## src/rtl/uart_fifo_core.sv

```systemverilog
// uart_fifo_core
// Byte-oriented 8N1 UART sitting behind the memory-mapped UART data/status
// addresses. A TX FIFO feeds a serializer. A deserializer feeds an RX FIFO.
// Status flags and the RX head byte are read combinationally by the memory block.
//
// Ports:
//   clk                 single clock, all state on its rising edge
//   rst                 asynchronous active-low reset
//   uart_fifo_write_en  one-cycle strobe, pushes uart_fifo_data into the TX FIFO
//   uart_fifo_data      byte to transmit
//   cpu_read            one-cycle strobe, pops the RX FIFO head
//   rx_line             serial input (asynchronous, idle high)
//   tx_line             registered serial output (idle high)
//   tx_ready            TX FIFO not full
//   rx_ready            RX FIFO not empty; doubles as the external interrupt request
//   rx_data_output      {24'b0, RX head byte}, zero when the RX FIFO is empty
//   rx_overrun          sticky: a good frame was dropped because the RX FIFO was full
module uart_fifo_core #(
  parameter int DEPTH        = 32,
  parameter int CLKS_PER_BIT = 868
) (
  input  logic        clk,
  input  logic        rst,
  input  logic        uart_fifo_write_en,
  input  logic [7:0]  uart_fifo_data,
  input  logic        cpu_read,
  input  logic        rx_line,
  output logic        tx_line,
  output logic        tx_ready,
  output logic        rx_ready,
  output logic [31:0] rx_data_output,
  output logic        rx_overrun
);

  localparam int AW = $clog2(DEPTH);
  localparam int CW = AW + 1;
  localparam int BW = $clog2(CLKS_PER_BIT);
  localparam logic [CW-1:0] FULL      = CW'(DEPTH);
  localparam logic [BW-1:0] BIT_LAST  = BW'(CLKS_PER_BIT - 1);
  localparam logic [BW-1:0] HALF_LAST = BW'(CLKS_PER_BIT / 2 - 1);

  localparam logic [1:0] TX_IDLE  = 2'd0;
  localparam logic [1:0] TX_START = 2'd1;
  localparam logic [1:0] TX_DATA  = 2'd2;
  localparam logic [1:0] TX_STOP  = 2'd3;

  localparam logic [1:0] RX_IDLE  = 2'd0;
  localparam logic [1:0] RX_START = 2'd1;
  localparam logic [1:0] RX_DATA  = 2'd2;
  localparam logic [1:0] RX_STOP  = 2'd3;

  // ---------------- TX side ----------------
  logic [7:0]    tx_mem [DEPTH];
  logic [AW-1:0] tx_wptr, tx_rptr;
  logic [CW-1:0] tx_count;
  logic [1:0]    tx_state;
  logic [BW-1:0] tx_clk_cnt;
  logic [2:0]    tx_bit_idx;
  logic [7:0]    tx_shift;
  logic          tx_bit_end, tx_push, tx_pop;

  assign tx_bit_end = (tx_clk_cnt == BIT_LAST);
  // Full is judged on the registered count, so a push while full is lost even
  // if the serializer pops in the same cycle.
  assign tx_push    = uart_fifo_write_en && (tx_count != FULL);
  // Popping in the last stop-bit cycle lets the next start bit follow the stop
  // bit with no idle gap.
  assign tx_pop     = (tx_count != '0) &&
                      ((tx_state == TX_IDLE) || ((tx_state == TX_STOP) && tx_bit_end));
  assign tx_ready   = (tx_count != FULL);

  always_ff @(posedge clk) begin
    if (tx_push) tx_mem[tx_wptr] <= uart_fifo_data;
  end

  always_ff @(posedge clk or negedge rst) begin
    if (!rst) begin
      tx_wptr  <= '0;
      tx_rptr  <= '0;
      tx_count <= '0;
    end else begin
      if (tx_push) tx_wptr <= tx_wptr + 1'b1;
      if (tx_pop)  tx_rptr <= tx_rptr + 1'b1;
      tx_count <= tx_count + CW'(tx_push) - CW'(tx_pop);
    end
  end

  // tx_line is registered from the current state, so the line trails the
  // state by one cycle; every bit therefore still lasts CLKS_PER_BIT cycles.
  always_ff @(posedge clk or negedge rst) begin
    if (!rst) begin
      tx_state   <= TX_IDLE;
      tx_clk_cnt <= '0;
      tx_bit_idx <= '0;
      tx_shift   <= '0;
      tx_line    <= 1'b1;
    end else begin
      case (tx_state)
        TX_IDLE: begin
          tx_line <= 1'b1;
          if (tx_pop) begin
            tx_shift   <= tx_mem[tx_rptr];
            tx_clk_cnt <= '0;
            tx_state   <= TX_START;
          end
        end
        TX_START: begin
          tx_line <= 1'b0;
          if (tx_bit_end) begin
            tx_clk_cnt <= '0;
            tx_bit_idx <= '0;
            tx_state   <= TX_DATA;
          end else begin
            tx_clk_cnt <= tx_clk_cnt + 1'b1;
          end
        end
        TX_DATA: begin
          tx_line <= tx_shift[0];
          if (tx_bit_end) begin
            tx_clk_cnt <= '0;
            tx_shift   <= {1'b0, tx_shift[7:1]};
            if (tx_bit_idx == 3'd7) tx_state <= TX_STOP;
            else                    tx_bit_idx <= tx_bit_idx + 1'b1;
          end else begin
            tx_clk_cnt <= tx_clk_cnt + 1'b1;
          end
        end
        TX_STOP: begin
          tx_line <= 1'b1;
          if (tx_bit_end) begin
            tx_clk_cnt <= '0;
            if (tx_pop) begin
              tx_shift <= tx_mem[tx_rptr];
              tx_state <= TX_START;
            end else begin
              tx_state <= TX_IDLE;
            end
          end else begin
            tx_clk_cnt <= tx_clk_cnt + 1'b1;
          end
        end
        default: tx_state <= TX_IDLE;
      endcase
    end
  end

  // ---------------- RX side ----------------
  logic          rx_sync1, rx_sync2;
  logic [1:0]    rx_warm;
  logic          rx_armed;
  logic [1:0]    rx_state;
  logic [BW-1:0] rx_clk_cnt;
  logic [2:0]    rx_bit_idx;
  logic [7:0]    rx_shift;
  logic [7:0]    rx_mem [DEPTH];
  logic [AW-1:0] rx_wptr, rx_rptr;
  logic [CW-1:0] rx_count;
  logic          rx_frame_ok, rx_push, rx_pop;

  assign rx_frame_ok    = (rx_state == RX_STOP) && (rx_clk_cnt == BIT_LAST) && rx_sync2;
  assign rx_push        = rx_frame_ok && (rx_count != FULL);
  assign rx_pop         = cpu_read && (rx_count != '0);
  assign rx_ready       = (rx_count != '0);
  assign rx_data_output = (rx_count != '0) ? {24'b0, rx_mem[rx_rptr]} : 32'b0;

  // rx_warm marks when the synchronizer holds real line samples again after
  // reset, so the reset value of 1 cannot fake a high-to-low transition.
  always_ff @(posedge clk or negedge rst) begin
    if (!rst) begin
      rx_sync1 <= 1'b1;
      rx_sync2 <= 1'b1;
      rx_warm  <= 2'b00;
    end else begin
      rx_sync1 <= rx_line;
      rx_sync2 <= rx_sync1;
      rx_warm  <= {rx_warm[0], 1'b1};
    end
  end

  always_ff @(posedge clk) begin
    if (rx_push) rx_mem[rx_wptr] <= rx_shift;
  end

  always_ff @(posedge clk or negedge rst) begin
    if (!rst) begin
      rx_wptr    <= '0;
      rx_rptr    <= '0;
      rx_count   <= '0;
      rx_overrun <= 1'b0;
    end else begin
      if (rx_push) rx_wptr <= rx_wptr + 1'b1;
      if (rx_pop)  rx_rptr <= rx_rptr + 1'b1;
      rx_count <= rx_count + CW'(rx_push) - CW'(rx_pop);
      if (rx_frame_ok && (rx_count == FULL)) rx_overrun <= 1'b1;
    end
  end

  // A start needs the line seen high while idle (rx_armed) and then low. This
  // ignores a line already low after reset or after a framing error.
  always_ff @(posedge clk or negedge rst) begin
    if (!rst) begin
      rx_state   <= RX_IDLE;
      rx_clk_cnt <= '0;
      rx_bit_idx <= '0;
      rx_shift   <= '0;
      rx_armed   <= 1'b0;
    end else begin
      case (rx_state)
        RX_IDLE: begin
          if (rx_armed && !rx_sync2) begin
            rx_armed   <= 1'b0;
            rx_clk_cnt <= '0;
            rx_bit_idx <= '0;
            rx_state   <= RX_START;
          end else if (rx_warm[1] && rx_sync2) begin
            rx_armed <= 1'b1;
          end
        end
        RX_START: begin
          if (rx_clk_cnt == HALF_LAST) begin
            rx_clk_cnt <= '0;
            rx_state   <= rx_sync2 ? RX_IDLE : RX_DATA;
          end else begin
            rx_clk_cnt <= rx_clk_cnt + 1'b1;
          end
        end
        RX_DATA: begin
          if (rx_clk_cnt == BIT_LAST) begin
            rx_clk_cnt <= '0;
            rx_shift   <= {rx_sync2, rx_shift[7:1]};
            if (rx_bit_idx == 3'd7) rx_state <= RX_STOP;
            else                    rx_bit_idx <= rx_bit_idx + 1'b1;
          end else begin
            rx_clk_cnt <= rx_clk_cnt + 1'b1;
          end
        end
        RX_STOP: begin
          if (rx_clk_cnt == BIT_LAST) begin
            rx_clk_cnt <= '0;
            rx_state   <= RX_IDLE;
          end else begin
            rx_clk_cnt <= rx_clk_cnt + 1'b1;
          end
        end
        default: rx_state <= RX_IDLE;
      endcase
    end
  end

endmodule

```

## config.mk

```make
export PLATFORM = ihp-sg13g2
export DESIGN_NAME = uart_fifo_core
export DESIGN_NICKNAME = d
export VERILOG_FILES = /design/src/rtl/uart_fifo_core.sv
export SDC_FILE = /design/constraint.sdc
export NUM_CORES = 1
export LEC_CHECK = 0
export CAP_MARGIN = 25
export CORE_ASPECT_RATIO = 0.8
export CORE_MARGIN = 17
export CORE_UTILIZATION = 60
export CTS_BUF_LIST = sg13g2_buf_8
export DETAILED_ROUTE_END_ITERATION = 6
export DONT_BUFFER_PORTS = 1
export PLACE_DENSITY = 0.85
export SETUP_SLACK_MARGIN = 0.02
export SYNTH_ARGS = -nofsm -noshare
export SYNTH_HDL_FRONTEND = slang
export SYNTH_SLANG_ARGS = --single-unit
```

## constraint.sdc

```tcl
create_clock -name clk -period 2.2 [get_ports clk]
set_clock_uncertainty 0.05 [all_clocks]
set_input_delay 0.33 -clock clk [delete_from_list [all_inputs] [get_ports clk]]
set_output_delay 0.33 -clock clk [all_outputs]
set_load 0.05 [all_outputs]
```

Word level (Yosys, flattened, before mapping)
Memory sizes are Yosys's and may differ from the RTL's.
Cells that the tools add are included.
{"block": "word_totals", "output_inout_bits": 36, "register_bits": 85, "mem_count": 2, "ramBits": 512, "elab_cells": 131}
{"memory": "rx_mem", "depth": 32, "width": 8, "rd": 1, "rd_clocked_by_memory_dff": 0, "wr": 1, "line_no": "155", "rtl": "logic [7:0] rx_mem [DEPTH];"}
{"memory": "tx_mem", "depth": 32, "width": 8, "rd": 1, "rd_clocked_by_memory_dff": 0, "wr": 1, "line_no": "53", "rtl": "logic [7:0] tx_mem [DEPTH];"}
{"block": "classes", "reduce_logical": 30, "add_sub_neg": 12, "n_mux": 41, "eq_ne": 26}
{"operator": "10-bit 2-to-1 mux", "n": 5}
{"operator": "8-bit 2-to-1 mux", "n": 4}
{"operator": "10-bit one-hot mux with 3 select lines", "n": 1}
{"operator": "8-bit one-hot mux with 3 select lines", "n": 1}
{"operator": "2-bit 2-to-1 mux", "n": 11}
{"operator": "2-bit != test (second input constant)", "n": 11}
{"operator": "10-bit by 1-bit adder with 10-bit output (second input constant)", "n": 2}
{"operator": "5-bit by 1-bit adder with 5-bit output (second input constant)", "n": 4}
{"operator": "10-bit equality test (second input constant)", "n": 2}
{"operator": "10-bit one-hot mux with 2 select lines", "n": 1}
{"operator": "3-bit 2-to-1 mux", "n": 6}
{"operator": "2-bit one-hot mux with 4 select lines", "n": 2}
{"operator": "6-bit by 1-bit adder with 6-bit output", "n": 2}
{"operator": "6-bit != test (second input constant)", "n": 2}
{"operator": "3-bit one-hot mux with 2 select lines", "n": 2}
{"operator": "6-bit nonzero test", "n": 2}
{"operator": "6-bit by 1-bit subtractor with 6-bit output", "n": 2}
{"operator": "10-bit by 9-bit equality test with 1-bit output (second input constant)", "n": 1}
{"operator": "1-bit logical AND", "n": 10}
{"operator": "5-bit AND reduction", "n": 2}
{"operator": "2-bit equality test (second input constant)", "n": 4}
{"operator": "4-bit AND reduction", "n": 2}
{"operator": "1-bit 2-to-1 mux", "n": 7}
{"operator": "3-bit by 1-bit adder with 3-bit output (second input constant)", "n": 2}
{"operator": "other kinds (14)", "n": 21}

Logic depth before layout (Yosys ltp)
Gate-level depths: netlist of run 1.
{"block": "logic_depth", "ltp_word": 7, "ltp_mapped": 11, "depth_no_buf": 6}

Worst setup path after synthesis of run 1
OpenSTA, ideal clock, no wires.
{"block": "synth_timing", "path_type": "reg2out", "startpoint": "reg rx_rptr[0]", "endpoint": "out rx_data_output[6]", "setup_slack_ns": 0.427, "path_buffers": 3, "arrival_ns": 1.393, "stages_incl_launch_ff": 8, "path_cell_list": "dfrbpq_1 buf_1 buf_2 buf_2 mux4_1 mux4_1 a22oi_1 inv_1"}
{"block": "synth_via", "elab_chain_cells": 2}
{"element": "start: declaration", "line_no": "156", "rtl": "logic [AW-1:0] rx_wptr, rx_rptr;"}
{"element": "start signal: assignment", "line_no": "192", "rtl": "if (rx_pop) rx_rptr <= rx_rptr + 1'b1;"}
{"element": "memory read 32 x 8 bit"}
{"element": "8-bit 2-to-1 mux", "line_no": "164", "rtl": "assign rx_data_output = (rx_count != '0) ? {24'b0, rx_mem[rx_rptr]} : 32'b0;"}
{"element": "end: declaration", "line_no": "31", "rtl": "output logic [31:0] rx_data_output,"}
Every way passes these cells.

Final worst setup path of run 1
{"block": "layout_timing", "startpoint": "reg rx_rptr[0]", "endpoint": "out rx_data_output[2]"}
Same word-level chain as after synthesis.

==> flow_summary.html, run 1 <==
<table>
<tr><th>Metric</th><th>Value</th></tr>
<tr><th colspan="2">Clocking</th></tr>
<tr><td>Number of buffers between clock root and the deepest sink</td><td>3</td></tr>
<tr><td>Number of clock buffers inserted by TritonCTS</td><td>92</td></tr>
<tr><td>Root buffer cell</td><td>buf_8</td></tr>
<tr><td>Clock Sink Count</td><td>about 600</td></tr>
<tr><td>Number of H-tree branching levels</td><td>4</td></tr>
<tr><td>Clock Latency Late Sink</td><td>0.36 ns</td></tr>
<tr><td>TritonCTS clock tree</td><td>done</td></tr>
<tr><td>CTS clk-pin slew, worst paths</td><td>0.03 ns</td></tr>
<tr><th colspan="2">Die</th></tr>
<tr><td>Number of core rows</td><td>68</td></tr>
<tr><td>Die height</td><td>296 um</td></tr>
<tr><td>Core ar.</td><td>84100 sq um</td></tr>
<tr><td>Die width</td><td>362 um</td></tr>
<tr><td>Number of well taps</td><td>0</td></tr>
<tr><td>I/O pin total</td><td>49</td></tr>
<tr><td>Die area</td><td>around 110000 sq um</td></tr>
<tr><td>Initial standard-cell utilization of the core</td><td>0.613</td></tr>
<tr><th colspan="2">GRT</th></tr>
<tr><td>Number of antenna violations at the first check in global routing</td><td>0</td></tr>
<tr><td>Wire length of the first global-routing pass</td><td>134000 um</td></tr>
<tr><td>GRT overflow</td><td>0</td></tr>
<tr><td>GRT Total Usage</td><td>0.105</td></tr>
<tr><td>Pin count of the biggest net entering global routing</td><td>86</td></tr>
<tr><td>Via count of the first global-routing pass</td><td>roughly 18k</td></tr>
<tr><th colspan="2">Route</th></tr>
<tr><td>DR pass1 iterations</td><td>5</td></tr>
<tr><td>Count of unresolved DRC violations after routing</td><td>0</td></tr>
<tr><td>WL Metal2</td><td>41700 um</td></tr>
<tr><td>Routed wire per std cell</td><td>between 30 and 40 um</td></tr>
<tr><td>Number of violations reported at the end of detailed-routing iteration 0</td><td>between 900 and 1k</td></tr>
<tr><td>Number of nets still failing antenna checks after routing</td><td>0</td></tr>
<tr><td>Vias per cell</td><td>6.31</td></tr>
<tr><td>Metal4 wirelength from detailed routing</td><td>1290 um</td></tr>
<tr><td>Total wire length after detailed routing</td><td>approximately 88000 um</td></tr>
<tr><td>Detail Route Metal3 WL</td><td>44500 um</td></tr>
<tr><td>Via count of the routed design</td><td>16.4k</td></tr>
<tr><th colspan="2">Run status</th></tr>
<tr><td>Violations in the final reports</td><td>max-fanout violations</td></tr>
<tr><td>Run status</td><td>complete, but fails checks</td></tr>
<tr><th colspan="2">Timing</th></tr>
<tr><td>Relative slew slack</td><td>0.817</td></tr>
<tr><td>Number of max-fanout violations in the final report</td><td>1</td></tr>
<tr><td>Final min period</td><td>between 2 and 2.5 ns</td></tr>
<tr><td>Setup repair after global routing missed its margin</td><td>true</td></tr>
<tr><td>Hold violation count in the final report</td><td>0</td></tr>
<tr><td>Period Utilization, post-route</td><td>0.948</td></tr>
<tr><td>Max Freq</td><td>about 480 MHz</td></tr>
<tr><td>Number of max-slew violations in the final report</td><td>0</td></tr>
<tr><td>Tightest Pin Transition</td><td>0.459 ns</td></tr>
<tr><td>Min setup slack post-route</td><td>0.114 ns</td></tr>
<tr><td>Aggregate negative setup slack</td><td>0 ns</td></tr>
<tr><td>Setup violators final</td><td>0</td></tr>
<tr><td>Hold slack</td><td>approximately 0.028 ns</td></tr>
<tr><th colspan="2">Logic synthesis</th></tr>
<tr><td>Mapped Avg Cell Area</td><td>25.2 sq um</td></tr>
<tr><td>Most frequently used flop master after synthesis</td><td>dfrbpq_1</td></tr>
<tr><td>Count of synthesis-stage warnings from yosys</td><td>1</td></tr>
<tr><td>Sequential cell area fraction in the yosys report</td><td>0.567</td></tr>
<tr><td>Number of distinct library cell variants in the gate-level netlist after synthesis</td><td>35</td></tr>
<tr><td>Netlist area before placement</td><td>51600 sq um</td></tr>
<tr><td>Number of instances in the synthesized netlist</td><td>2046</td></tr>
<tr><td>Count of state elements after synthesis</td><td>a little under 600</td></tr>
<tr><th colspan="2">Finish</th></tr>
<tr><td>Highest-count cells in the layout ignoring fill and taps</td><td>596 x dfrbpq_1, 538 x mux2_1, 513 x tiehi</td></tr>
<tr><td>Fraction of layout instances using a drive strength above 1</td><td>0.0535</td></tr>
<tr><td>Non-filler instance count after layout</td><td>2598</td></tr>
<tr><td>Synthesis-to-finish area growth</td><td>10.6%</td></tr>
<tr><td>Most common cell after layout, fill and taps aside</td><td>dfrbpq_1</td></tr>
<tr><td>Post-layout net count</td><td>roughly 2.6k</td></tr>
<tr><td>Ant. Diodes</td><td>0</td></tr>
<tr><th colspan="2">Placement</th></tr>
<tr><td>DP HPWL</td><td>63500 um</td></tr>
<tr><td>Place WS</td><td>0.237 ns</td></tr>
<tr><td>Routability congestion estimate</td><td>0.483</td></tr>
<tr><td>Port-buffer cells</td><td>0</td></tr>
<tr><td>Cell total after placement</td><td>2495</td></tr>
<tr><th colspan="2">Pwr</th></tr>
<tr><td>Static power due to leakage</td><td>between 2000 and 2500 nW</td></tr>
<tr><td>Maximum vdd ir drop</td><td>6.09 mV</td></tr>
<tr><td>Power density over the cells</td><td>533 nW/um^2</td></tr>
<tr><th colspan="2">Setup path</th></tr>
<tr><td>Critical-path maximum fanout</td><td>7</td></tr>
<tr><td>Worst setup path start</td><td>rx_rptr[0]</td></tr>
<tr><td>Data arrival time of the critical path</td><td>1.71 ns</td></tr>
<tr><td>Startpoint of the lowest-slack register-to-register path</td><td>rx_clk_cnt[2]</td></tr>
<tr><td>WP data required</td><td>1.82 ns</td></tr>
<tr><td>Critical path startpoint category</td><td>flop</td></tr>
<tr><td>Kind of end point of the critical path</td><td>output pin</td></tr>
<tr><td>WS Path Type</td><td>reg2out</td></tr>
<tr><th colspan="2">Worst hold path</th></tr>
<tr><td>Worst hold-check path type</td><td>in2async</td></tr>
<tr><th colspan="2">Flow run</th></tr>
<tr><td># Max-Cap Violations</td><td>0</td></tr>
</table>
==> path summary, 6_finish.rpt <==
| check | cells past startpoint | slack, ns | end |
|---|---|---|---|
| worst max-delay path | 7 | 0.11 | rx_data_output[2] |
| worst min-delay path | 0 | 0.03 | tx_count[2] |
| worst max register to register | 8 | 0.24 | rx_mem[27][1] |
| worst min register to register | 0 | 0.14 | rx_warm[1] |
| max in group asynchronous | 1 | 1.68 | tx_count[0] |
| min in group clk | 1 | 0.05 | tx_mem[6][4] |
==> metal layers <==
layer   part of all wire  global-route usage  vias to the layer above
Metal3              0.51               0.195                      278
Metal4             0.015            0.000196                        2
Metal1                 -                   -                     8431
Metal2              0.48               0.228                     7679
Metal5          0.000046                   0                        -
==> synth_stat cells (12+ instances only) <==
cell type  number  area share
xor2_1         12      0.0034
mux2_1        538        0.19
mux4_1        148        0.11
xnor2_1        29      0.0082
nand3_1        32      0.0056
nand2b_1       16      0.0028
a22oi_1        25      0.0053
nor3_1         23      0.0040
nor2_1         68      0.0096
nor2b_1        23      0.0040
inv_1          37      0.0039
o21ai_1        41      0.0072
dfrbpq_1      597        0.57
buf_4          31      0.0087
nand4_1        14      0.0030
nand2_1        77       0.011
and2_1         16      0.0028
buf_1         152       0.021
a21oi_1        31      0.0055
buf_2          89       0.016
==> timing repair <==
item | CTS | global route
setup buffers | 0 | 0
endpoints found under the hold margin | 2 | 1
endpoints found under the setup margin | 6 | 7
hold buffers | 2 | 1
cloned | 0 | 0
gates resized for setup | 7 | 13
==> power by group <==
part / internal (mW) / switching, mW
Sequential: 17.9 / 0.915
Clock: 3.25 / 2.69
Combinational: 3.65 / 2.04
Total: 24.8 / 5.65
==> final cells by class <==
| cell class | count | area, sq um |
|---|---|---|
| fill | 3478 | 27100 |
| timing repair buffer | 194 | 1740 |
| inverter | 37 | 201 |
| sequential | 597 | 29200 |
| tie | 537 | 3900 |
| clock buffer | 97 | 2290 |
| clock inverter | 3 | 16.3 |
| multi-input combinational | 1133 | 19600 |
==> registers in the layout, indices dropped and copies added (netlist names) <==
register / cells
rx_mem: 256
tx_line: 1
tx_rptr: 5
rx_overrun: 1
tx_state: 2
rx_sync1: 1
tx_bit_idx: 3
rx_shift: 8
rx_state: 2
rx_count: 6
tx_wptr: 5
rx_bit_idx: 3
rx_clk_cnt: 10
rx_armed: 1
rx_warm: 2
tx_count: 6
rx_rptr: 5
tx_clk_cnt: 10
rx_wptr: 5
tx_shift: 8
tx_mem: 256
rx_sync2: 1
==> logic make-up after synthesis <==
family | Yosys count | share of synthesized area
muxes | 686 | 0.299
DFF | 597 | 0.567
buffers and inverters | 314 | 0.0520
and+or+nand+nor | 303 | 0.0509
AOI/OAI and AO/OA | 103 | 0.0195
xor gates and xnor gates | 41 | 0.0115
other | 2 | 0.000281
==> per-stage QoR <==
step / cell area, sq um / power (mW) / utilization
2_1_floorplan: 55400 / 23.4 / -
6_report: 57000 / 30.4 / 0.678
4_1_cts: 56900 / 30.3 / 0.677
3_3_place_gp: 54600 / 24.2 / 0.648
5_1_grt: 57000 / 31.3 / 0.678
3_5_place_dp: 54600 / 24.4 / 0.648
==> worst max-delay path, cell delays in order (launching register included) <==
cell	delay, ns
dfrbpq_2	0.21
buf_8	0.10
buf_1	0.18
mux4_1	0.31
mux4_1	0.26
a22oi_1	0.12
inv_1	0.05
buf_4	0.11
No activity file was read; power rests on OpenSTA's default activity.
==> run 2: changes to the inputs <==
- CORE_MARGIN: 17 -> 25
==> flow_summary.html, run 2 (synthesis results as in run 1) <==
<table>
<tr><th>Metric</th><th>Value</th></tr>
<tr><th colspan="2">Run status</th></tr>
<tr><td>Run status</td><td>complete, but fails checks</td></tr>
<tr><td>Violations in the final reports</td><td>max-fanout violations</td></tr>
<tr><th colspan="2">Finish</th></tr>
<tr><td>Top flop regs</td><td>rx_mem (256), tx_mem (256)</td></tr>
<tr><td>Fraction of layout instances using a drive strength above 1</td><td>0.0552 (+0.00167)</td></tr>
<tr><td>Highest-count cells in the layout ignoring fill and taps</td><td>595 x dfrbpq_1, 538 x mux2_1, 513 x tiehi</td></tr>
<tr><td>Total of fill cells in the finished design</td><td>3458 (-0.58%)</td></tr>
<tr><td>Non-filler instance count after layout</td><td>2648 (+1.9%)</td></tr>
<tr><td>Post-layout net count</td><td>2619 (+0.54%)</td></tr>
<tr><td>Most common cell after layout, fill and taps aside</td><td>dfrbpq_1</td></tr>
<tr><td>Synthesis-to-finish area growth</td><td>11.4%</td></tr>
<tr><th colspan="2">Setup path</th></tr>
<tr><td>Critical-path cell with the highest stage delay</td><td>mux4_1</td></tr>
<tr><td>Kind of end point of the critical path</td><td>output pin</td></tr>
<tr><td>Data arrival time of the critical path</td><td>1.68 ns (-0.03 ns)</td></tr>
<tr><td>Critical path startpoint category</td><td>flop</td></tr>
<tr><td>WP data required</td><td>1.82 ns (about the same)</td></tr>
<tr><td>Reg2reg setup slack</td><td>0.26 ns (+0.02 ns)</td></tr>
<tr><td>CP bufs+invs</td><td>4 (unchanged)</td></tr>
<tr><td>Worst stage delay on the critical path</td><td>0.28 ns (-0.03 ns)</td></tr>
<tr><td>WS Path Type</td><td>reg2out</td></tr>
<tr><td>CP top delay family</td><td>multiplexers</td></tr>
<tr><td>Critical R2R Capture</td><td>rx_mem[16][0]</td></tr>
<tr><td>Startpoint of the lowest-slack register-to-register path</td><td>rx_clk_cnt[7]</td></tr>
<tr><td>Count of cell instances traversed by the critical path</td><td>7 (unchanged)</td></tr>
<tr><td>Critical-path maximum fanout</td><td>8 (+1)</td></tr>
<tr><td>CP Cell Sequence</td><td>buf_8, buf_4, mux4_1, mux4_1, a22oi_1, inv_1, buf_8</td></tr>
<tr><td>Count of cells along the worst register-to-register path</td><td>7 (-1)</td></tr>
<tr><th colspan="2">Timing</th></tr>
<tr><td>Setup repair after global routing missed its margin</td><td>false</td></tr>
<tr><td>Max Freq</td><td>486 MHz (+1.4%)</td></tr>
<tr><td>Relative slew slack</td><td>0.764 (-0.0526)</td></tr>
<tr><td>Tightest Pin Transition</td><td>0.591 ns (+0.132 ns)</td></tr>
<tr><td>Final min period</td><td>2.06 ns (-0.0297 ns)</td></tr>
<tr><td>Aggregate negative setup slack</td><td>0 ns (unchanged)</td></tr>
<tr><td>Number of max-slew violations in the final report</td><td>0 (unchanged)</td></tr>
<tr><td>Hold violation count in the final report</td><td>0 (unchanged)</td></tr>
<tr><td>Period Utilization, post-route</td><td>0.935 (-0.0135)</td></tr>
<tr><td>Setup violators final</td><td>0 (unchanged)</td></tr>
<tr><td>Number of max-fanout violations in the final report</td><td>5 (+4)</td></tr>
<tr><td>Min setup slack post-route</td><td>0.143 ns (+0.0297 ns)</td></tr>
<tr><th colspan="2">Die</th></tr>
<tr><td>Number of well taps</td><td>0 (unchanged)</td></tr>
<tr><td>I/O pin total</td><td>49 (unchanged)</td></tr>
<tr><td>Die height</td><td>312 um (+5.4%)</td></tr>
<tr><td>Die area</td><td>118000 sq um (+10%)</td></tr>
<tr><td>Initial standard-cell utilization of the core</td><td>0.614 (+0.000900)</td></tr>
<tr><td>Die width</td><td>378 um (+4.4%)</td></tr>
<tr><td>Core ar.</td><td>84000 sq um (-0.15%)</td></tr>
<tr><td>Number of core rows</td><td>68 (unchanged)</td></tr>
<tr><th colspan="2">Route</th></tr>
<tr><td>Total wire length after detailed routing</td><td>92200 um (+5.3%)</td></tr>
<tr><td>DR pass1 iterations</td><td>4 (-1)</td></tr>
<tr><td>Via count of the routed design</td><td>16.5k (+0.87%)</td></tr>
<tr><td>Vias per cell</td><td>6.24 (-1.0%)</td></tr>
<tr><td>Number of nets still failing antenna checks after routing</td><td>0 (unchanged)</td></tr>
<tr><td>Count of unresolved DRC violations after routing</td><td>0 (unchanged)</td></tr>
<tr><td>Routed wire per std cell</td><td>34.8 um (+3.3%)</td></tr>
<tr><td>Number of violations reported at the end of detailed-routing iteration 0</td><td>851 (-5.5%)</td></tr>
<tr><th colspan="2">Clocking</th></tr>
<tr><td>Number of buffers between clock root and the deepest sink</td><td>3 (unchanged)</td></tr>
<tr><td>Number of H-tree branching levels</td><td>4 (unchanged)</td></tr>
<tr><td>Number of clock buffers inserted by TritonCTS</td><td>92 (unchanged)</td></tr>
<tr><td>CTS clk-pin slew, worst paths</td><td>0.03 ns (about the same)</td></tr>
<tr><td>TritonCTS clock tree</td><td>done</td></tr>
<tr><td>Root buffer cell</td><td>buf_8</td></tr>
<tr><td>Post-CTS Setup Bufs</td><td>0 (unchanged)</td></tr>
<tr><td>Clock Sink Count</td><td>597 (unchanged)</td></tr>
<tr><td>Clock Latency Late Sink</td><td>0.37 ns (about the same)</td></tr>
<tr><th colspan="2">Pwr</th></tr>
<tr><td>Total power of the final layout</td><td>30.4 mW (about the same)</td></tr>
<tr><td>Static power due to leakage</td><td>2040 nW (-1.6%)</td></tr>
<tr><td>Maximum vdd ir drop</td><td>10.0 mV (+64%)</td></tr>
<tr><td>Power density over the cells</td><td>530 nW/um^2 (-0.69%)</td></tr>
<tr><th colspan="2">Placement</th></tr>
<tr><td>Port-buffer cells</td><td>0 (unchanged)</td></tr>
<tr><td>Cell total after placement</td><td>2491 (-0.16%)</td></tr>
<tr><td>DP HPWL</td><td>65600 um (+3.3%)</td></tr>
<tr><td>Place WS</td><td>0.299 ns (+0.0621 ns)</td></tr>
<tr><td>Routability congestion estimate</td><td>0.488 (+0.97%)</td></tr>
<tr><th colspan="2">GRT</th></tr>
<tr><td>Number of antenna violations at the first check in global routing</td><td>0 (unchanged)</td></tr>
<tr><td>GRT overflow</td><td>0 (unchanged)</td></tr>
<tr><td>Wire length of the first global-routing pass</td><td>137000 um (+2.4%)</td></tr>
<tr><td>Via count of the first global-routing pass</td><td>18.1k (+1.5%)</td></tr>
<tr><td>GRT Total Usage</td><td>0.0987 (-0.00657)</td></tr>
<tr><td>Pin count of the biggest net entering global routing</td><td>86 (unchanged)</td></tr>
<tr><th colspan="2">Worst hold path</th></tr>
<tr><td>Worst hold-check path type</td><td>in2async</td></tr>
<tr><th colspan="2">Flow run</th></tr>
<tr><td># Max-Cap Violations</td><td>0 (unchanged)</td></tr>
</table>
## run 2: layer usage
layer / part of all wire / wire length (um) / vias to the layer above / GRT usage
Metal3: 0.50 / 46100 / 258 / 0.181
Metal2: 0.48 / 44500 / 7753 / 0.214
Metal4: 0.013 / 1200 / 10 / 0.000642
Metal5: 0.0049 / 448 / - / 0.00158
Metal1: - / - / 8511 / -
## run 2: layout make-up
type                    count  area, sq um  share of cell area
diodes                     38          207             0.00360
clock buffers              98         2310              0.0402
inverters                  37          201             0.00351
multi-input cells        1133        19600               0.342
flip-flops and latches    597        29200               0.509
tie cells                 537         3900              0.0678
repair buffers            208         1960              0.0341
## run 2: metrics by stage
step	util	instance area, sq um	hold WS, ns
after global placement	0.649	54500	0.137
after floorplan	-	55400	0.134
after detailed placement	0.649	54500	0.134
after CTS	0.676	56800	0.0165
final	0.684	57500	0.0366
after global routing	0.681	57200	-0.00362
## run 2: how the worst max path moves through the flow
| stage | slack (ns) | end | from |
|---|---|---|---|
| 2_1_floorplan | 0.43 | rx_data_output[6] | rx_rptr[0] |
| 3_3_place_gp | 0.35 | rx_mem[3][1] | rx_clk_cnt[2] |
| 3_5_place_dp | 0.30 | rx_mem[16][3] | rx_clk_cnt[7] |
| 4_1_cts | 0.009 | rx_data_output[5] | rx_rptr[0] |
| 5_1_grt | 0.02 | rx_data_output[5] | rx_rptr[0] |
| 6_report | 0.14 | rx_data_output[5] | rx_rptr[0] |
## run 2: power by group
part	switching [mW]	internal, mW
Sequential	0.958	17.9
Clock	2.66	3.27
Combinational	2.05	3.62
Total	5.67	24.8
## run 2: timing repair
item,4_1_cts,5_1_grt
pin swaps,0,0
endpoints found under the hold margin,0,78
hold buffers,0,21
setup endpoints to repair,5,8
gates resized for setup,3,17
## run 2: worst register-to-register path, stage delays in order, from the launching register on
cell and delay [ns]:
dfrbpq_1 0.22, or2_1 0.14, nor4_2 0.21, and4_1 0.34, and2_1 0.27, nand3_1 0.15, buf_1 0.24, mux2_1 0.19
==> run 3: changes to the inputs <==
- ABC_AREA: not set -> 1
==> flow_summary.html, run 3 <==
<table>
<tr><th>Metric</th><th>Value</th></tr>
<tr><th colspan="2">Run status</th></tr>
<tr><td>Run status</td><td>complete, but fails checks</td></tr>
<tr><td>Violations in the final reports</td><td>max-fanout violations</td></tr>
<tr><th colspan="2">Setup path</th></tr>
<tr><td>Kind of end point of the critical path</td><td>output pin</td></tr>
<tr><td>CP Cell Sequence</td><td>inv_2, nor2_2, buf_8, buf_1, a22oi_1, nand3_1, nand3_1, nand3b_1, and3_2, buf_8</td></tr>
<tr><td>Reg2reg setup slack</td><td>0.26 ns (about the same)</td></tr>
<tr><td>Critical path startpoint category</td><td>flop</td></tr>
<tr><td>Critical-path cell with the highest stage delay</td><td>dfrbpq_2</td></tr>
<tr><td>Worst stage delay on the critical path</td><td>0.20 ns (-0.08 ns)</td></tr>
<tr><td>CP bufs+invs</td><td>4 (unchanged)</td></tr>
<tr><td>WS Path Type</td><td>reg2out</td></tr>
<tr><td>WP data required</td><td>1.82 ns (about the same)</td></tr>
<tr><td>CP top delay family</td><td>simple AND/OR/NAND/NOR gates</td></tr>
<tr><td>Critical-path maximum fanout</td><td>7 (-1)</td></tr>
<tr><td>Data arrival time of the critical path</td><td>1.72 ns (+0.04 ns)</td></tr>
<tr><th colspan="2">Timing</th></tr>
<tr><td>Setup violators final</td><td>0 (unchanged)</td></tr>
<tr><td>Number of max-slew violations in the final report</td><td>0 (unchanged)</td></tr>
<tr><td>Final min period</td><td>2.10 ns (+0.0408 ns)</td></tr>
<tr><td>Period Utilization, post-route</td><td>0.953 (+0.0186)</td></tr>
<tr><td>Tightest Pin Transition</td><td>0.610 ns (+0.0188 ns)</td></tr>
<tr><td>Number of max-fanout violations in the final report</td><td>1 (-4)</td></tr>
<tr><td>Hold slack</td><td>0.0374 ns (+0.000780 ns)</td></tr>
<tr><td>Hold violation count in the final report</td><td>0 (unchanged)</td></tr>
<tr><td>Relative slew slack</td><td>0.757 (-0.00750)</td></tr>
<tr><td>Min setup slack post-route</td><td>0.103 ns (-0.0408 ns)</td></tr>
<tr><td>Max Freq</td><td>477 MHz (-1.9%)</td></tr>
<tr><td>Setup repair after global routing missed its margin</td><td>true</td></tr>
<tr><th colspan="2">GRT</th></tr>
<tr><td>GRT Total Usage</td><td>0.110 (+0.0117)</td></tr>
<tr><td>GRT overflow</td><td>0 (unchanged)</td></tr>
<tr><td>Via count of the first global-routing pass</td><td>23.6k (+31%)</td></tr>
<tr><td>Number of antenna violations at the first check in global routing</td><td>0 (unchanged)</td></tr>
<tr><td>Wire length of the first global-routing pass</td><td>158000 um (+16%)</td></tr>
<tr><td>Pin count of the biggest net entering global routing</td><td>86 (unchanged)</td></tr>
<tr><th colspan="2">Finish</th></tr>
<tr><td>Highest-count cells in the layout ignoring fill and taps</td><td>691 x nand2_1, 594 x dfrbpq_1, 574 x o21ai_1</td></tr>
<tr><td>Area of the multi-input gates</td><td>19400 sq um (-1.1%)</td></tr>
<tr><td>Synthesis-to-finish area growth</td><td>12.4%</td></tr>
<tr><td>Top flop regs</td><td>rx_mem (256), tx_mem (256)</td></tr>
<tr><td>Most common cell after layout, fill and taps aside</td><td>nand2_1</td></tr>
<tr><td>Ant. Diodes</td><td>0 (-100%)</td></tr>
<tr><td>Non-filler instance count after layout</td><td>3966 (+50%)</td></tr>
<tr><td>Post-layout net count</td><td>3975 (+52%)</td></tr>
<tr><td>Fraction of layout instances using a drive strength above 1</td><td>0.0608 (+0.00559)</td></tr>
<tr><td>Total of fill cells in the finished design</td><td>4015 (+16%)</td></tr>
<tr><td>Combined flip-flop and latch cell area</td><td>29300 sq um (about the same)</td></tr>
<tr><th colspan="2">Die</th></tr>
<tr><td>I/O pin total</td><td>49 (unchanged)</td></tr>
<tr><td>Number of well taps</td><td>0 (unchanged)</td></tr>
<tr><td>Die height</td><td>314 um (+0.61%)</td></tr>
<tr><td>Number of core rows</td><td>69 (+1.5%)</td></tr>
<tr><td>Die width</td><td>380 um (+0.64%)</td></tr>
<tr><td>Die area</td><td>119000 sq um (+1.3%)</td></tr>
<tr><td>Initial standard-cell utilization of the core</td><td>0.609 (-0.00447)</td></tr>
<tr><td>Core ar.</td><td>85900 sq um (+2.2%)</td></tr>
<tr><th colspan="2">Pwr</th></tr>
<tr><td>Comb power frac</td><td>0.209 (+0.023)</td></tr>
<tr><td>Static power due to leakage</td><td>2000 nW (-1.9%)</td></tr>
<tr><td>Net switching power of the design</td><td>7.45 mW (+31%)</td></tr>
<tr><td>Reg power frac</td><td>0.598 (-0.021)</td></tr>
<tr><td>Internal Power</td><td>23.6 mW (-4.8%)</td></tr>
<tr><td>Total power of the final layout</td><td>31.0 mW (+1.9%)</td></tr>
<tr><td>Power density over the cells</td><td>527 nW/um^2 (-0.44%)</td></tr>
<tr><td>Part of the total power dissipated in the clock network</td><td>0.192 (-0.003)</td></tr>
<tr><td>Maximum vdd ir drop</td><td>10.6 mV (+6.2%)</td></tr>
<tr><td>Switching part of the total power</td><td>0.240 (+0.0540)</td></tr>
<tr><th colspan="2">Route</th></tr>
<tr><td>Number of violations reported at the end of detailed-routing iteration 0</td><td>1647 (+94%)</td></tr>
<tr><td>Metal4 wirelength from detailed routing</td><td>4060 um (+240%)</td></tr>
<tr><td>Routed wire per std cell</td><td>25.9 um (-26%)</td></tr>
<tr><td>Count of unresolved DRC violations after routing</td><td>0 (unchanged)</td></tr>
<tr><td>Detail Route Metal3 WL</td><td>50600 um (+10%)</td></tr>
<tr><td>Number of nets still failing antenna checks after routing</td><td>0 (unchanged)</td></tr>
<tr><td>Total wire length after detailed routing</td><td>103000 um (+11%)</td></tr>
<tr><td>DR pass1 iterations</td><td>6 (+2)</td></tr>
<tr><td>Vias per cell</td><td>5.96 (-4.6%)</td></tr>
<tr><td>WL Metal2</td><td>47800 um (+7.6%)</td></tr>
<tr><td>Via count of the routed design</td><td>23.6k (+43%)</td></tr>
<tr><th colspan="2">Placement</th></tr>
<tr><td>DP HPWL</td><td>77400 um (+18%)</td></tr>
<tr><td>Place WS</td><td>0.329 ns (+0.0296 ns)</td></tr>
<tr><td>Port-buffer cells</td><td>0 (unchanged)</td></tr>
<tr><td>Routability congestion estimate</td><td>0.500 (+2.4%)</td></tr>
<tr><td>Cell total after placement</td><td>3865 (+55%)</td></tr>
<tr><th colspan="2">Logic synthesis</th></tr>
<tr><td>Netlist area before placement</td><td>52300 sq um (+1.5%)</td></tr>
<tr><td>Sequential cell area fraction in the yosys report</td><td>0.559 (-0.00821)</td></tr>
<tr><td>Number of distinct library cell variants in the gate-level netlist after synthesis</td><td>34 (-2.9%)</td></tr>
<tr><td>Cell accounting for the most synthesized area</td><td>dfrbpq_1</td></tr>
<tr><td>Count of state elements after synthesis</td><td>597 (unchanged)</td></tr>
<tr><td>Cell with the most instances after synthesis</td><td>nand2_1</td></tr>
<tr><td>Number of instances in the synthesized netlist</td><td>3275 (+60%)</td></tr>
<tr><td>Most frequently used flop master after synthesis</td><td>dfrbpq_1</td></tr>
<tr><td>Leading cell types by total area after synthesis</td><td>dfrbpq_1 56%, o21ai_1 10%, nand2_1 9.6%</td></tr>
<tr><td>Area share of the largest cell type after synthesis</td><td>0.559 (-0.00821)</td></tr>
<tr><td>Mapped Avg Cell Area</td><td>16.0 sq um (-37%)</td></tr>
<tr><td>Cell types with the highest counts after synthesis</td><td>692 x nand2_1, 597 x dfrbpq_1, 574 x o21ai_1</td></tr>
<tr><td>Count of synthesis-stage warnings from yosys</td><td>1 (unchanged)</td></tr>
<tr><th colspan="2">Clocking</th></tr>
<tr><td>TritonCTS clock tree</td><td>done</td></tr>
<tr><td>Root buffer cell</td><td>buf_8</td></tr>
<tr><td>Number of buffers between clock root and the deepest sink</td><td>3 (unchanged)</td></tr>
<tr><td>CTS clk-pin slew, worst paths</td><td>0.03 ns (about the same)</td></tr>
<tr><td>Clock Latency Late Sink</td><td>0.36 ns (about the same)</td></tr>
<tr><td>Number of clock buffers inserted by TritonCTS</td><td>92 (unchanged)</td></tr>
<tr><td>Number of H-tree branching levels</td><td>4 (unchanged)</td></tr>
<tr><td>Clock Sink Count</td><td>597 (unchanged)</td></tr>
<tr><th colspan="2">Worst hold path</th></tr>
<tr><td>Worst hold-check path type</td><td>in2async</td></tr>
<tr><th colspan="2">Flow run</th></tr>
<tr><td># Max-Cap Violations</td><td>0 (unchanged)</td></tr>
</table>
-- run 3: changes by cell type after synthesis, sizes merged, moves of 19 or more --
cell    before  now
mux2       538    1
nand3       32  349
nand2       77  709
o21ai       41  574
a22oi       25   49
buf        277  335
mux4       148    0
a21oi       32  123
nor2b       23    4
nand2b      16  237
inv         37  114
-- run 3: worst paths after layout --
| path | depth (start not counted) | start | to |
|---|---|---|---|
| setup / recovery | 10 | rx_rptr[1] | rx_data_output[6] |
| min in group clk | 2 | cpu_read | rx_rptr[0] |
| hold reg to reg | 0 | rx_sync1 | rx_sync2 |
| max in group asynchronous | 1 | rst | rx_shift[0] |
| setup reg to reg | 10 | tx_rptr[0] | tx_shift[5] |
| hold / removal | 0 | rst | rx_shift[4] |
-- run 3: kinds of logic after synthesis --
logic type,after synthesis,share of synthesized area
AND/OR/NAND/NOR,1427,0.224
AO/OA/AOI/OAI,764,0.136
flip-flops,597,0.559
buffers and inverters,449,0.0707
XOR/XNOR,35,0.00971
other,2,0.000277
multiplexers,1,0.000347
-- run 3: per-layer routing --
layer   vias up  part of all wire  GRT usage
Metal5        -            0.0018          0
Metal1    12100                 -          -
Metal3      704              0.49      0.200
Metal2    10700              0.47      0.244
Metal4       28             0.040    0.00149
-- run 3: cell type report --
class / instances / area share
sequential: 597 / 0.497
multi-input combinational: 2227 / 0.330
tie: 537 / 0.0663
timing repair buffer: 393 / 0.0559
clock buffer: 98 / 0.0393
inverter: 114 / 0.0112
-- run 3: metrics by stage --
stage	TNS (ns)	cell area (sq um)	utilization
6_report	0	58800	0.685
5_1_grt	-0.0566	58800	0.685
4_1_cts	0	58600	0.682
3_5_place_dp	0	56200	0.655
3_3_place_gp	0	56200	0.655
2_1_floorplan	0	56200	-
-- run 3: repair_timing --
item                       in CTS  in global routing
setup buffers                   0                  1
hold buffers                    1                  1
pin swaps                       0                 11
resized for setup              14                 53
hold endpoints to repair        1                  5
setup endpoints to repair       8                  8
-- run 3: power groups by stage --
stage | Combinational (mW) | Clock [mW] | Sequential, mW
final | 6.50 | 5.97 | 18.5
after CTS | 6.16 | 5.96 | 18.5
after global placement | 5.90 | 0 | 18.6
after global routing | 7.15 | 6.35 | 18.7
after floorplan | 4.40 | 0 | 18.3
after detailed placement | 6.08 | 0 | 18.6
